**src/rtl/alu_pkg.sv**
```systemverilog
// ALU command encoding shared by the datapath and its control unit.
package alu;

  typedef enum logic [2:0] {
    ALU_ADD,
    ALU_SUB,
    ALU_AND,
    ALU_OR,
    ALU_XOR,
    ALU_SHL,
    ALU_SHR
  } AluCmd;

endpackage

```
**src/rtl/ctrl_pkg.sv**
```systemverilog
// Control-unit types: instruction opcodes, sequencer states and datapath mux controls.
package ctrl;

  typedef enum logic [3:0] {
    OP_NOP  = 4'h0,
    OP_LDI  = 4'h1,
    OP_ADD  = 4'h2,
    OP_SUB  = 4'h3,
    OP_AND  = 4'h4,
    OP_OR   = 4'h5,
    OP_XOR  = 4'h6,
    OP_SHL  = 4'h7,
    OP_SHR  = 4'h8,
    OP_JMP  = 4'h9,
    OP_HALT = 4'hF
  } Opcode;

  typedef enum logic [1:0] {
    ST_IDLE,
    ST_FETCH,
    ST_EXEC,
    ST_HALT
  } CtrlState;

  typedef struct packed {
    logic dst_in_sel;  // 1 = immediate, 0 = ALU result
  } CtrlSig;

endpackage

```
**src/rtl/ctrl_decoder.sv**
```systemverilog
// Pure combinational opcode decode; gating with the EXEC state is done by the caller.
module ctrl_decoder
  import alu::*;
  import ctrl::*;
(
  input  logic [3:0] opcode,
  output logic       reg_wr_en_raw,
  output AluCmd      alu_cmd,
  output CtrlSig     ctrl_sig,
  output logic       is_jmp,
  output logic       is_halt,
  output logic       is_illegal
);

  always_comb begin
    // NOTE: every output gets a default before the case so no path leaves one unassigned (no latch).
    reg_wr_en_raw = 1'b0;
    alu_cmd       = ALU_ADD;
    ctrl_sig      = '0;
    is_jmp        = 1'b0;
    is_halt       = 1'b0;
    is_illegal    = 1'b0;
    case (opcode)
      OP_NOP:  ;
      OP_LDI:  begin reg_wr_en_raw = 1'b1; ctrl_sig.dst_in_sel = 1'b1; end
      OP_ADD:  reg_wr_en_raw = 1'b1;
      OP_SUB:  begin reg_wr_en_raw = 1'b1; alu_cmd = ALU_SUB; end
      OP_AND:  begin reg_wr_en_raw = 1'b1; alu_cmd = ALU_AND; end
      OP_OR:   begin reg_wr_en_raw = 1'b1; alu_cmd = ALU_OR;  end
      OP_XOR:  begin reg_wr_en_raw = 1'b1; alu_cmd = ALU_XOR; end
      OP_SHL:  begin reg_wr_en_raw = 1'b1; alu_cmd = ALU_SHL; end
      OP_SHR:  begin reg_wr_en_raw = 1'b1; alu_cmd = ALU_SHR; end
      OP_JMP:  is_jmp  = 1'b1;
      OP_HALT: is_halt = 1'b1;
      default: is_illegal = 1'b1;  // A..E behave as NOP
    endcase
  end

endmodule

```
**src/rtl/ctrl_unit.sv**
```systemverilog
// Fetch/decode sequencer: fetches 16-bit instructions over req/ack and drives
// the datapath controls for one EXEC cycle per instruction.
module ctrl_unit
  import alu::*;
  import ctrl::*;
#(
  parameter int PC_W = 8
) (
  input  logic            clk,
  input  logic            rst,
  input  logic            run,
  output logic            imem_req,
  output logic [PC_W-1:0] imem_addr,
  input  logic            imem_ack,
  input  logic [15:0]     imem_data,
  output logic            reg_wr_en,
  output logic [11:0]     operands,
  output AluCmd           alu_cmd,
  output CtrlSig          ctrl_sig,
  output logic [PC_W-1:0] pc,
  output logic            halted,
  output logic            illegal
);

  CtrlState    state;
  CtrlState    next_state;
  logic [15:0] ir;
  logic        illegal_q;
  logic        reg_wr_en_raw;
  logic        is_jmp;
  logic        is_halt;
  logic        is_illegal;

  ctrl_decoder u_decoder (
    .opcode        (ir[15:12]),
    .reg_wr_en_raw (reg_wr_en_raw),
    .alu_cmd       (alu_cmd),
    .ctrl_sig      (ctrl_sig),
    .is_jmp        (is_jmp),
    .is_halt       (is_halt),
    .is_illegal    (is_illegal)
  );

  assign operands  = ir[11:0];
  assign imem_addr = pc;

  always_ff @(posedge clk or posedge rst) begin
    // NOTE: sequential state uses non-blocking assignments so all flops update from pre-edge values.
    if (rst) state <= ST_IDLE;
    else     state <= next_state;
  end

  always_comb begin
    next_state = state;
    case (state)
      ST_IDLE:  if (run) next_state = ST_FETCH;
      ST_FETCH: if (imem_ack) next_state = ST_EXEC;
      ST_EXEC:  next_state = is_halt ? ST_HALT : ST_FETCH;
      ST_HALT:  if (run) next_state = ST_FETCH;
      default:  next_state = ST_IDLE;
    endcase
  end

  // IR, pc, sticky illegal flag and the registered fetch request.
  always_ff @(posedge clk or posedge rst) begin
    if (rst) begin
      ir        <= '0;
      pc        <= '0;
      illegal_q <= 1'b0;
      imem_req  <= 1'b0;
    end else begin
      imem_req <= (next_state == ST_FETCH);
      if (state == ST_FETCH && imem_ack) ir <= imem_data;
      if (state == ST_EXEC) begin
        pc <= is_jmp ? ir[PC_W-1:0] : pc + PC_W'(1);
        if (is_illegal) illegal_q <= 1'b1;
      end
    end
  end

  always_comb begin
    reg_wr_en = (state == ST_EXEC) && reg_wr_en_raw;
    halted    = (state == ST_HALT);
    illegal   = illegal_q || ((state == ST_EXEC) && is_illegal);
  end

endmodule

```
**config.mk**
```make
export PLATFORM = ihp-sg13g2
export DESIGN_NAME = ctrl_unit
export DESIGN_NICKNAME = d
export VERILOG_FILES = /design/src/rtl/alu_pkg.sv /design/src/rtl/ctrl_pkg.sv /design/src/rtl/ctrl_decoder.sv /design/src/rtl/ctrl_unit.sv
export SDC_FILE = /design/constraint.sdc
export NUM_CORES = 1
export LEC_CHECK = 0
export ABC_AREA = 1
export ABC_CLOCK_PERIOD_IN_PS = 1080
export BUFFER_PORTS_ARGS = -buffer_cell sg13g2_buf_2
export CAP_MARGIN = 10
export CORE_MARGIN = 17
export CORE_UTILIZATION = 50
export CTS_CLUSTER_SIZE = 5
export DETAILED_ROUTE_END_ITERATION = 8
export PLACE_DENSITY = 0.81
export SLEW_MARGIN = 20
export SYNTH_ARGS = -nofsm -noshare
export SYNTH_HDL_FRONTEND = slang
export SYNTH_SLANG_ARGS = --single-unit
```
**constraint.sdc**
```tcl
create_clock -name clk -period 1.08 [get_ports clk]
set_input_delay 0 -clock clk [delete_from_list [all_inputs] [get_ports clk]]
set_output_delay 0 -clock clk [all_outputs]
set_load 0.05 [all_outputs]
```
==> results.cfg, run 1 <==
[run_status]
outcome = completed

[place]
io_buffer_count = 55
routabilityCongestion = 0.512
post-dp-hpwl_um = 4020
place_area_um2 = 2920

[clock_network]
worstSkewPairLatency_ns = 0.19
cts.clk_slew.worst_paths_ns = 0.05
cts_made_buffers = 5
htreeDepth = 2
cts_root_buffer = buf_4
cts_resized = 0
clock_sink_count = 28
tritoncts = built
clock_tree.buffer_depth = 2

[synthesis]
dominant_register_cell_in_the_synthesized_netlist = dfrbpq_1
synth.avg_cell_area_um2 = 16.0
synth.top_cell.area_share_pct = 53.7
synth.net_count = 180
synth-seq-cells = 28
synth-seq-area-share_pct = 53.7
main_area_contributors_after_synthesis = dfrbpq_1 54%, mux2_1 7.8%, buf_1 6.0%, a21oi_1 5.3%, nand2_1 4.5%
yosysWarnings = 1
synth_common_cells = 28 x dfrbpq_1, 21 x buf_1, 18 x inv_1
synth.distinct_cells = 22
synthMostInstantiatedCell = dfrbpq_1
post-synth-top-area-cell = dfrbpq_1
cell_area_after_synthesis_um2 = 2560
synthCells = 160

[pwr]
seqPwrFrac_pct = 46.5
comb_power_share_pct = 46.2
pwr_density_cell_nw_per_um2 = 1500
power_leakage_uw = 0.120
internal_power_uw = 2950
share_of_total_power_in_the_clock_network_pct = 7.2
switching_power_as_a_share_of_total_power_pct = 40.5
irDropWorstVdd_mv = 13.0
net_switching_uw = 2010

[routing]
post_drt_via_cell_ratio = 5.41
finalWirelength_um = 5050
wire_per_inst_um = 22.2
drt_iter0_drc = 79
detail_route.first_pass.iterations = 4
detailroute.via_count = 1227
postRouteAntennaNets = 0
detail_route.drc_violations = 0

[grt]
grt.overflow.total = 0
number_of_global_route_vias_before_repair = 1262
grt_pass1_wl_um = 8000
maximum_number_of_pins_on_one_net_before_global_route_repair = 9
antenna_found_initial = 0
gr-usage-all-layers_pct = 6.60

[sta]
fmaxAchievable_mhz = 1020
max_slew.worst_pin.slew_ns = 0.250
max_fanout_violation_count = 0
hold_viol = 0
layout_worst_path_cycle_share_pct = 91.1
timing.final.crit_period_ns = 0.984
drv_slew = 0
setup_violations = 0
timing.slew.headroom_pct = 90.0
timing.clock.skew_ns = 0.00153
hold-worst-slack_ns = 0.0128

[flow_run]
maxCapViolCount = 0

[layout]
syn2layout_area_growth_pct = 29.1
fin_util_pct = 68.3
layout.nets = 249
finalInstanceArea_um2 = 3300
antenna_cells_inserted = 0
drive_gt1_share_pct = 30.4

[min_path]
holdCritPathClass = in2reg

[setup_path]
worstPathRequired_ns = 1.08
cp-start-kind = flop
critPathMaxFanout = 8
criticalPathCategory = reg2out
critical_path_at_ns = 0.98
timing.critical_path.to_type = output port

[floorplanning]
n_tap_cell = 0
rows = 18
die_x_um = 106
core_region_area_um2 = 4830
io-pin-count = 56
die_h_um = 106
die_area_um2 = 11100
initial_utilization_pct = 52.9
==> cell usage in the layout, fill, tap and decap left out <==
cell	count
buf_1	14
nor3_2	1
a22oi_1	2
nand4_1	3
nand2b_1	3
nor3_1	5
nand2_1	16
dlygate4sd3_1	16
buf_4	5
dfrbpq_1	28
nand2_2	1
o21ai_1	5
inv_2	3
nor2b_1	4
nor4_1	1
nor2_2	3
nor2_1	11
buf_2	56
inv_1	18
nand3_1	6
a21oi_1	15
mux2_1	11
==> critical path, cell delays in order (launching register included) <==
cell,delay [ns]
dfrbpq_1,0.20
inv_1,0.05
nor2_2,0.14
nand4_1,0.18
nand2b_1,0.07
buf_2,0.15
==> per-layer routing <==
metal | vias to the layer above | wire length (µm) | global-route usage, %
Metal5 | - | 0 | 0
Metal4 | 0 | 181 | 0
Metal3 | 40 | 2080 | 9.54
Metal2 | 525 | 2790 | 17.9
Metal1 | 662 | - | -
==> final cells by class <==
| type | count | area [µm²] |
|---|---|---|
| fillers | 240 | 1530 |
| flip-flops and latches | 28 | 1370 |
| repair buffers | 86 | 871 |
| multi-input cells | 87 | 865 |
| inverters | 21 | 120 |
| clock buffers | 5 | 72.6 |
==> power groups by stage <==
stage	logic [µW]	registers, µW	clock network [µW]
floorplan	1530	2510	0
global placement	2200	2320	0
detailed placement	2250	2330	0
CTS	2280	2320	373
global route	2440	2370	399
finish	2300	2310	359
==> timing repair <==
item,in CTS,in global routing
hold buffers,15,1
endpoints found under the hold margin,15,1
setup buffers,0,6
setup endpoints to repair,0,1
==> kinds of logic after synthesis <==
logic type,after synthesis,share of synthesized area (%)
mux,11,7.81
buf+inv,45,12.5
compound gates,22,7.95
flops,28,53.7
simple gates,54,18.1
==> metrics by stage <==
step	power (µW)	setup TNS, ns	setup slack [ns]	cells
after floorplan	4040	0	0.0938	160
after global placement	4510	0	0.190	200
after detailed placement	4580	0	0.130	200
after CTS	4970	0	0.0585	220
after global routing	5210	-0.0152	-0.0152	227
final	4960	0	0.0957	227
==> path summary, 6_finish.rpt <==
kind | slack (ns) | start | depth (start not counted) | to
min in group asynchronous | 0.13 | rst | 2 | ir[0]$_DFFE_PP0P_
max in group asynchronous | 0.64 | rst | 3 | ir[12]$_DFFE_PP0P_
min reg2reg | 0.29 | illegal_q$_DFFE_PP0P_ | 1 | illegal_q$_DFFE_PP0P_
max | 0.1 | state[1]$_DFF_PP0_ | 5 | illegal
min | 0.01 | imem_data[11] | 2 | ir[11]$_DFFE_PP0P_
max reg2reg | 0.1 | ir[13]$_DFFE_PP0P_ | 7 | imem_addr[4]$_DFFE_PP0P_
==> flip-flops by register name, indices dropped and copies added, names as in the netlist <==
signal and cells:
illegal_q 1, imem_addr 8, state 2, imem_req 1
ir 16
Power figures use the tool's default switching activity.
==> run 2: changes to the inputs <==
Settings changed: ABC_CLOCK_PERIOD_IN_PS 1080 to 800, CORE_ASPECT_RATIO set to 0.7, CORE_UTILIZATION 50 to 45, MAX_ROUTING_LAYER set to Metal4, PLACE_DENSITY 0.81 to 0.77, SKIP_CTS_REPAIR_TIMING set to 1.
Clock period 1.08 ns to 0.8 ns, I/O delays scaled along.
==> run 2 against run 1 <==
The run now ends with negative setup slack unresolved. Largest cell class unchanged. Global-route usage up 1.8 points. Power grew 58%. Register-to-register slack got worse by 0.24 ns. Combinational power increased by 79%. Setup slack lost 0.34 ns.
==> results.cfg, run 2 (same netlist as run 1, synthesis figures left out) <==
[layout]
most-common-layout-cells = 59 x buf_2, 33 x buf_1, 18 x dfrbpq_1, 17 x dlygate4sd3_1, 12 x buf_8
nFillCells = 223
syn2layout_area_growth_pct = 54.3
area.sequential_um2 = 1390
final_common_cell = buf_2
finalNonFillerCells = 265
layout.nets = 284
antenna_cells_inserted = 0
largest_register_ffs = 16
area_used_by_multi_input_combinational_logic_um2 = 963
drive_gt1_share_pct = 47.2
biggest_register = ir

[setup_path]
critical_path_at_ns = 1.04
critical_path_buf_inv_count = 3
timing.critical_path.to_type = output port
startpoint = ir[12]$_DFFE_PP0P_
criticalPathCategory = reg2out
critPathMaxFanout = 5
worstPathCellList = inv_2 -> buf_2 -> nand3_1 -> o21ai_1 -> a21oi_2 -> buf_8
max_stage_delay_ns = 0.20
r2r_start = ir[13]$_DFFE_PP0P_
cp-start-kind = flop
worst_path_dominant_cell_family = compound AO/OA/AOI/OAI gates
critical-path-slowest-cell = dfrbpq_2
worstPathRequired_ns = 0.80

[grt]
grt.overflow.total = 0
gr-usage-all-layers_pct = 8.44
number_of_global_route_vias_before_repair = 1356
grt_pass1_wl_um = 8220
maximum_number_of_pins_on_one_net_before_global_route_repair = 9
antenna_found_initial = 0

[sta]
timing.clock.skew_ns = 0.00503
setup-tns-final_ns = -2.76
drv_slew = 0
fmaxAchievable_mhz = 957
max_slew.worst_pin.slew_ns = 0.203
rsz0062_at_grt = yes
hold_viol = 0
timing.slew.headroom_pct = 91.9
timing.final.crit_period_ns = 1.04
hold-worst-slack_ns = 0.129
max_fanout_violation_count = 0
layout_worst_path_cycle_share_pct = 131
finalWorstSetupSlack_ns = -0.245
setup_violations = 31

[clock_network]
clock_tree.buffer_depth = 2
clock_sink_count = 28
worstSkewPairLatency_ns = 0.20
cts_made_buffers = 5
cts_root_buffer = buf_4
cts.clk_slew.worst_paths_ns = 0.05
htreeDepth = 2
tritoncts = built

[pwr]
irDropWorstVdd_mv = 14.8
power_leakage_uw = 0.134
pwr_density_cell_nw_per_um2 = 1990

[run_status]
outcome = finished, violations left
failed_checks = negative setup slack

[flow_run]
maxCapViolCount = 0

[floorplanning]
die_area_um2 = 12000
core_region_area_um2 = 5430
initial_utilization_pct = 47.1
rows = 16
die_h_um = 97.1
die_x_um = 124
n_tap_cell = 0
io-pin-count = 56

[routing]
detailroute.via_count = 1457
wire_per_inst_um = 24.8
post_drt_via_cell_ratio = 5.50
detail_route.drc_violations = 0
finalWirelength_um = 6560
drt_iter0_drc = 91
postRouteAntennaNets = 0
detail_route.first_pass.iterations = 4

[place]
worst_case_setup_slack_after_placement_ns = -0.0362
routabilityCongestion = 0.594
io_buffer_count = 55
post-dp-hpwl_um = 4170
placedCellCount = 227

[min_path]
holdCritPathClass = in2async
-- run 2: changes by cell type in the layout (fill, tap and decap cells not counted), moves of 7 or more --
cell and delta:
dfrbpq_2 +10, buf_8 +12, inv_1 -7, dfrbpq_1 -10
buf_1 +19
-- run 2: worst paths after layout --
check / to / slack, ns / cells after the start
setup / recovery: reg_wr_en / -0.24 / 6
hold / removal: imem_req$_DFF_PP0_ / 0.13 / 2
setup reg to reg: imem_addr[5]$_DFFE_PP0P_ / -0.14 / 7
hold reg to reg: illegal_q$_DFFE_PP0P_ / 0.30 / 1
max in group asynchronous: ir[3]$_DFFE_PP0P_ / 0.45 / 3
min in group clk: ir[13]$_DFFE_PP0P_ / 0.13 / 4
-- run 2: cell type report --
type	count	area share, %
Sequential cell	28	35.2
Timing Repair Buffer	121	34.4
Multi-Input combinational cell	87	24.4
Clock buffer	8	2.39
Inverter	21	3.54
-- run 2: report_power, final --
group / switching (µW) / internal [µW]
Clock: 307 / 274
Combinational: 2530 / 1590
Sequential: 321 / 2840
Total: 3160 / 4700
-- run 2: per-stage QoR --
step | cell area (µm²) | total power (µW) | util, %
floorplan | 2570 | 5480 | -
CTS | 3260 | 7030 | 60.1
finish | 3940 | 7850 | 72.7
global route | 3940 | 8220 | 72.7
detailed placement | 3170 | 6480 | 58.4
global placement | 3170 | 6410 | 58.4
-- run 2: routing by layer --
metal	GRT usage (%)	vias up	routed length (µm)
Metal3	9.64	35	2670
Metal2	15.2	694	3710
Metal4	0	0	181
Metal5	-	-	0
Metal1	-	728	-
==> run 3: changes to the inputs <==
Settings changed: BUFFER_PORTS_ARGS -buffer_cell sg13g2_buf_2 to not set, CORE_ASPECT_RATIO 0.7 to not set, CORE_UTILIZATION 45 to 55, DONT_BUFFER_PORTS set to 1, SETUP_SLACK_MARGIN set to 0.15.
==> run 3 against run 2 <==
The run still ends with negative setup slack unresolved. Wire length down 3.5%. Sequential cell count unchanged. First-iteration DRC count up 63%. Combinational power grew 3%. Setup slack better by 0.038 ns. Critical path type is now reg2reg. Highest routed layer unchanged.
==> results.cfg, run 3 (same netlist as run 1, synthesis figures left out) <==
[setup_path]
critical_path_at_ns = 1.09
worstPathRequired_ns = 0.88
reg2reg_slack_ns = -0.21
timing.critical_path.to_type = flop
cp-start-kind = flop
critPathMaxFanout = 4
criticalPathCategory = reg2reg
r2r_start = ir[13]$_DFFE_PP0P_
timing.reg2reg.worst_path_depth = 9
regToRegEndpoint = imem_addr[6]$_DFFE_PP0P_

[routing]
detailroute.via_count = 1331
wire_per_inst_um = 28.4
detail_route.drc_violations = 0
postRouteAntennaNets = 0
detail_route.first_pass.iterations = 4
finalWirelength_um = 6340
post_drt_via_cell_ratio = 5.97
drt_iter0_drc = 148

[min_path]
holdCritPathClass = in2reg
hold_path_startpoint = imem_ack
holdPathStages = 4
hold_path_end = state[0]$_DFF_PP0_

[floorplanning]
die_area_um2 = 10400
n_tap_cell = 0
initial_utilization_pct = 58.8
core_region_area_um2 = 4350
rows = 17
io-pin-count = 56
die_h_um = 102
die_x_um = 102

[clock_network]
clock_sink_count = 28
htreeDepth = 2
cts_made_buffers = 5
cts.clk_slew.worst_paths_ns = 0.08
worstSkewPairLatency_ns = 0.20
cts_root_buffer = buf_2
tritoncts = built
clock_tree.buffer_depth = 2

[sta]
max_fanout_violation_count = 0
timing.slew.headroom_pct = 90.9
drv_slew = 0
rsz0062_at_grt = yes
max_slew.worst_pin.slew_ns = 0.229
layout_worst_path_cycle_share_pct = 126
setup-tns-final_ns = -3.05
timing.clock.skew_ns = 0.00299
fmaxAchievable_mhz = 993
finalWorstSetupSlack_ns = -0.207
timing.final.crit_period_ns = 1.01
hold_viol = 0
setup_violations = 32

[grt]
grt.overflow.total = 0
metal2_usage_pct = 18.2
gr-usage-all-layers_pct = 9.43
maximum_number_of_pins_on_one_net_before_global_route_repair = 9
number_of_global_route_vias_before_repair = 1164
globalRoute.busiestLayer = Metal2
groute.layer.metal4.usage_pct = 0.0467
globalRoutemetal3Util_pct = 9.87
antenna_found_initial = 0
grt_pass1_wl_um = 7780

[pwr]
power_leakage_uw = 0.0791
irDropWorstVdd_mv = 25.2
pwr_density_cell_nw_per_um2 = 2070

[layout]
finalInstanceArea_um2 = 3830
antenna_cells_inserted = 0
biggest_register = ir
final_common_cell = buf_2
syn2layout_area_growth_pct = 49.7
most-common-layout-cells = 25 x buf_2, 20 x buf_1, 18 x dlygate4sd3_1, 16 x buf_8, 15 x dfrbpq_1
layout.nets = 243
nFillCells = 125
drive_gt1_share_pct = 48.9
largest_register_ffs = 16

[place]
post-dp-hpwl_um = 3980
io_buffer_count = 0
place_area_um2 = 2900
routabilityCongestion = 0.644

[run_status]
outcome = finished, violations left
failed_checks = negative setup slack

[flow_run]
maxCapViolCount = 0
run 3: worst max-delay path by stage:
| stage | cells after the start | to | slack (ns) | start |
|---|---|---|---|---|
| finish | 9 | imem_addr[6]$_DFFE_PP0P_ | -0.21 | ir[13]$_DFFE_PP0P_ |
| global route | 7 | imem_addr[6]$_DFFE_PP0P_ | -0.29 | imem_addr[1]$_DFFE_PP0P_ |
| CTS | 6 | reg_wr_en | -0.21 | ir[14]$_DFFE_PP0P_ |
| detailed placement | 5 | imem_addr[7]$_DFFE_PP0P_ | -0.07 | imem_addr[3]$_DFFE_PP0P_ |
| global placement | 5 | imem_addr[7]$_DFFE_PP0P_ | -0.02 | imem_addr[3]$_DFFE_PP0P_ |
| floorplan | 7 | imem_addr[6]$_DFFE_PP0P_ | -0.07 | imem_addr[0]$_DFFE_PP0P_ |
run 3: cell type report:
| cell class | count | area (µm²) | area share [%] |
|---|---|---|---|
| repair buffers | 80 | 1190 | 31.2 |
| inverters | 21 | 176 | 4.60 |
| multi-input cells | 87 | 1000 | 26.2 |
| clock buffers | 7 | 59.9 | 1.56 |
| flip-flops and latches | 28 | 1400 | 36.5 |
run 3: per-stage QoR:
stage          hold slack [ns]  power, µW  setup WS (ns)  util (%)  instances
2_1_floorplan           0.0982       5650        -0.0729         -        160
3_3_place_gp             0.104       6180        -0.0204      66.6        186
3_5_place_dp             0.106       6270        -0.0672      66.6        186
4_1_cts                 -0.113       6670         -0.215      68.0        193
5_1_grt                 0.0638       8220         -0.287      88.0        223
6_report                0.0707       7900         -0.207      88.0        223
run 3: layer usage:
layer   part of all wire, %  vias up  wire length [µm]
Metal4                  7.7        0               490
Metal3                   37       64              2370
Metal1                    -      646                 -
Metal5                    0        -                 0
Metal2                   55      621              3480
run 3: critical path, cell delays in order (launching register included):
cell      delay, ns
dfrbpq_2       0.20
buf_1          0.07
nor2_2         0.07
inv_2          0.04
nor2_2         0.12
inv_2          0.09
nand2_2        0.05
nand2_2        0.07
nand2b_1       0.05
nor2b_1        0.11
run 3: report_power, final:
part,internal [µW],switching [µW]
Clock,154,274
Combinational,1730,2500
Sequential,2840,403
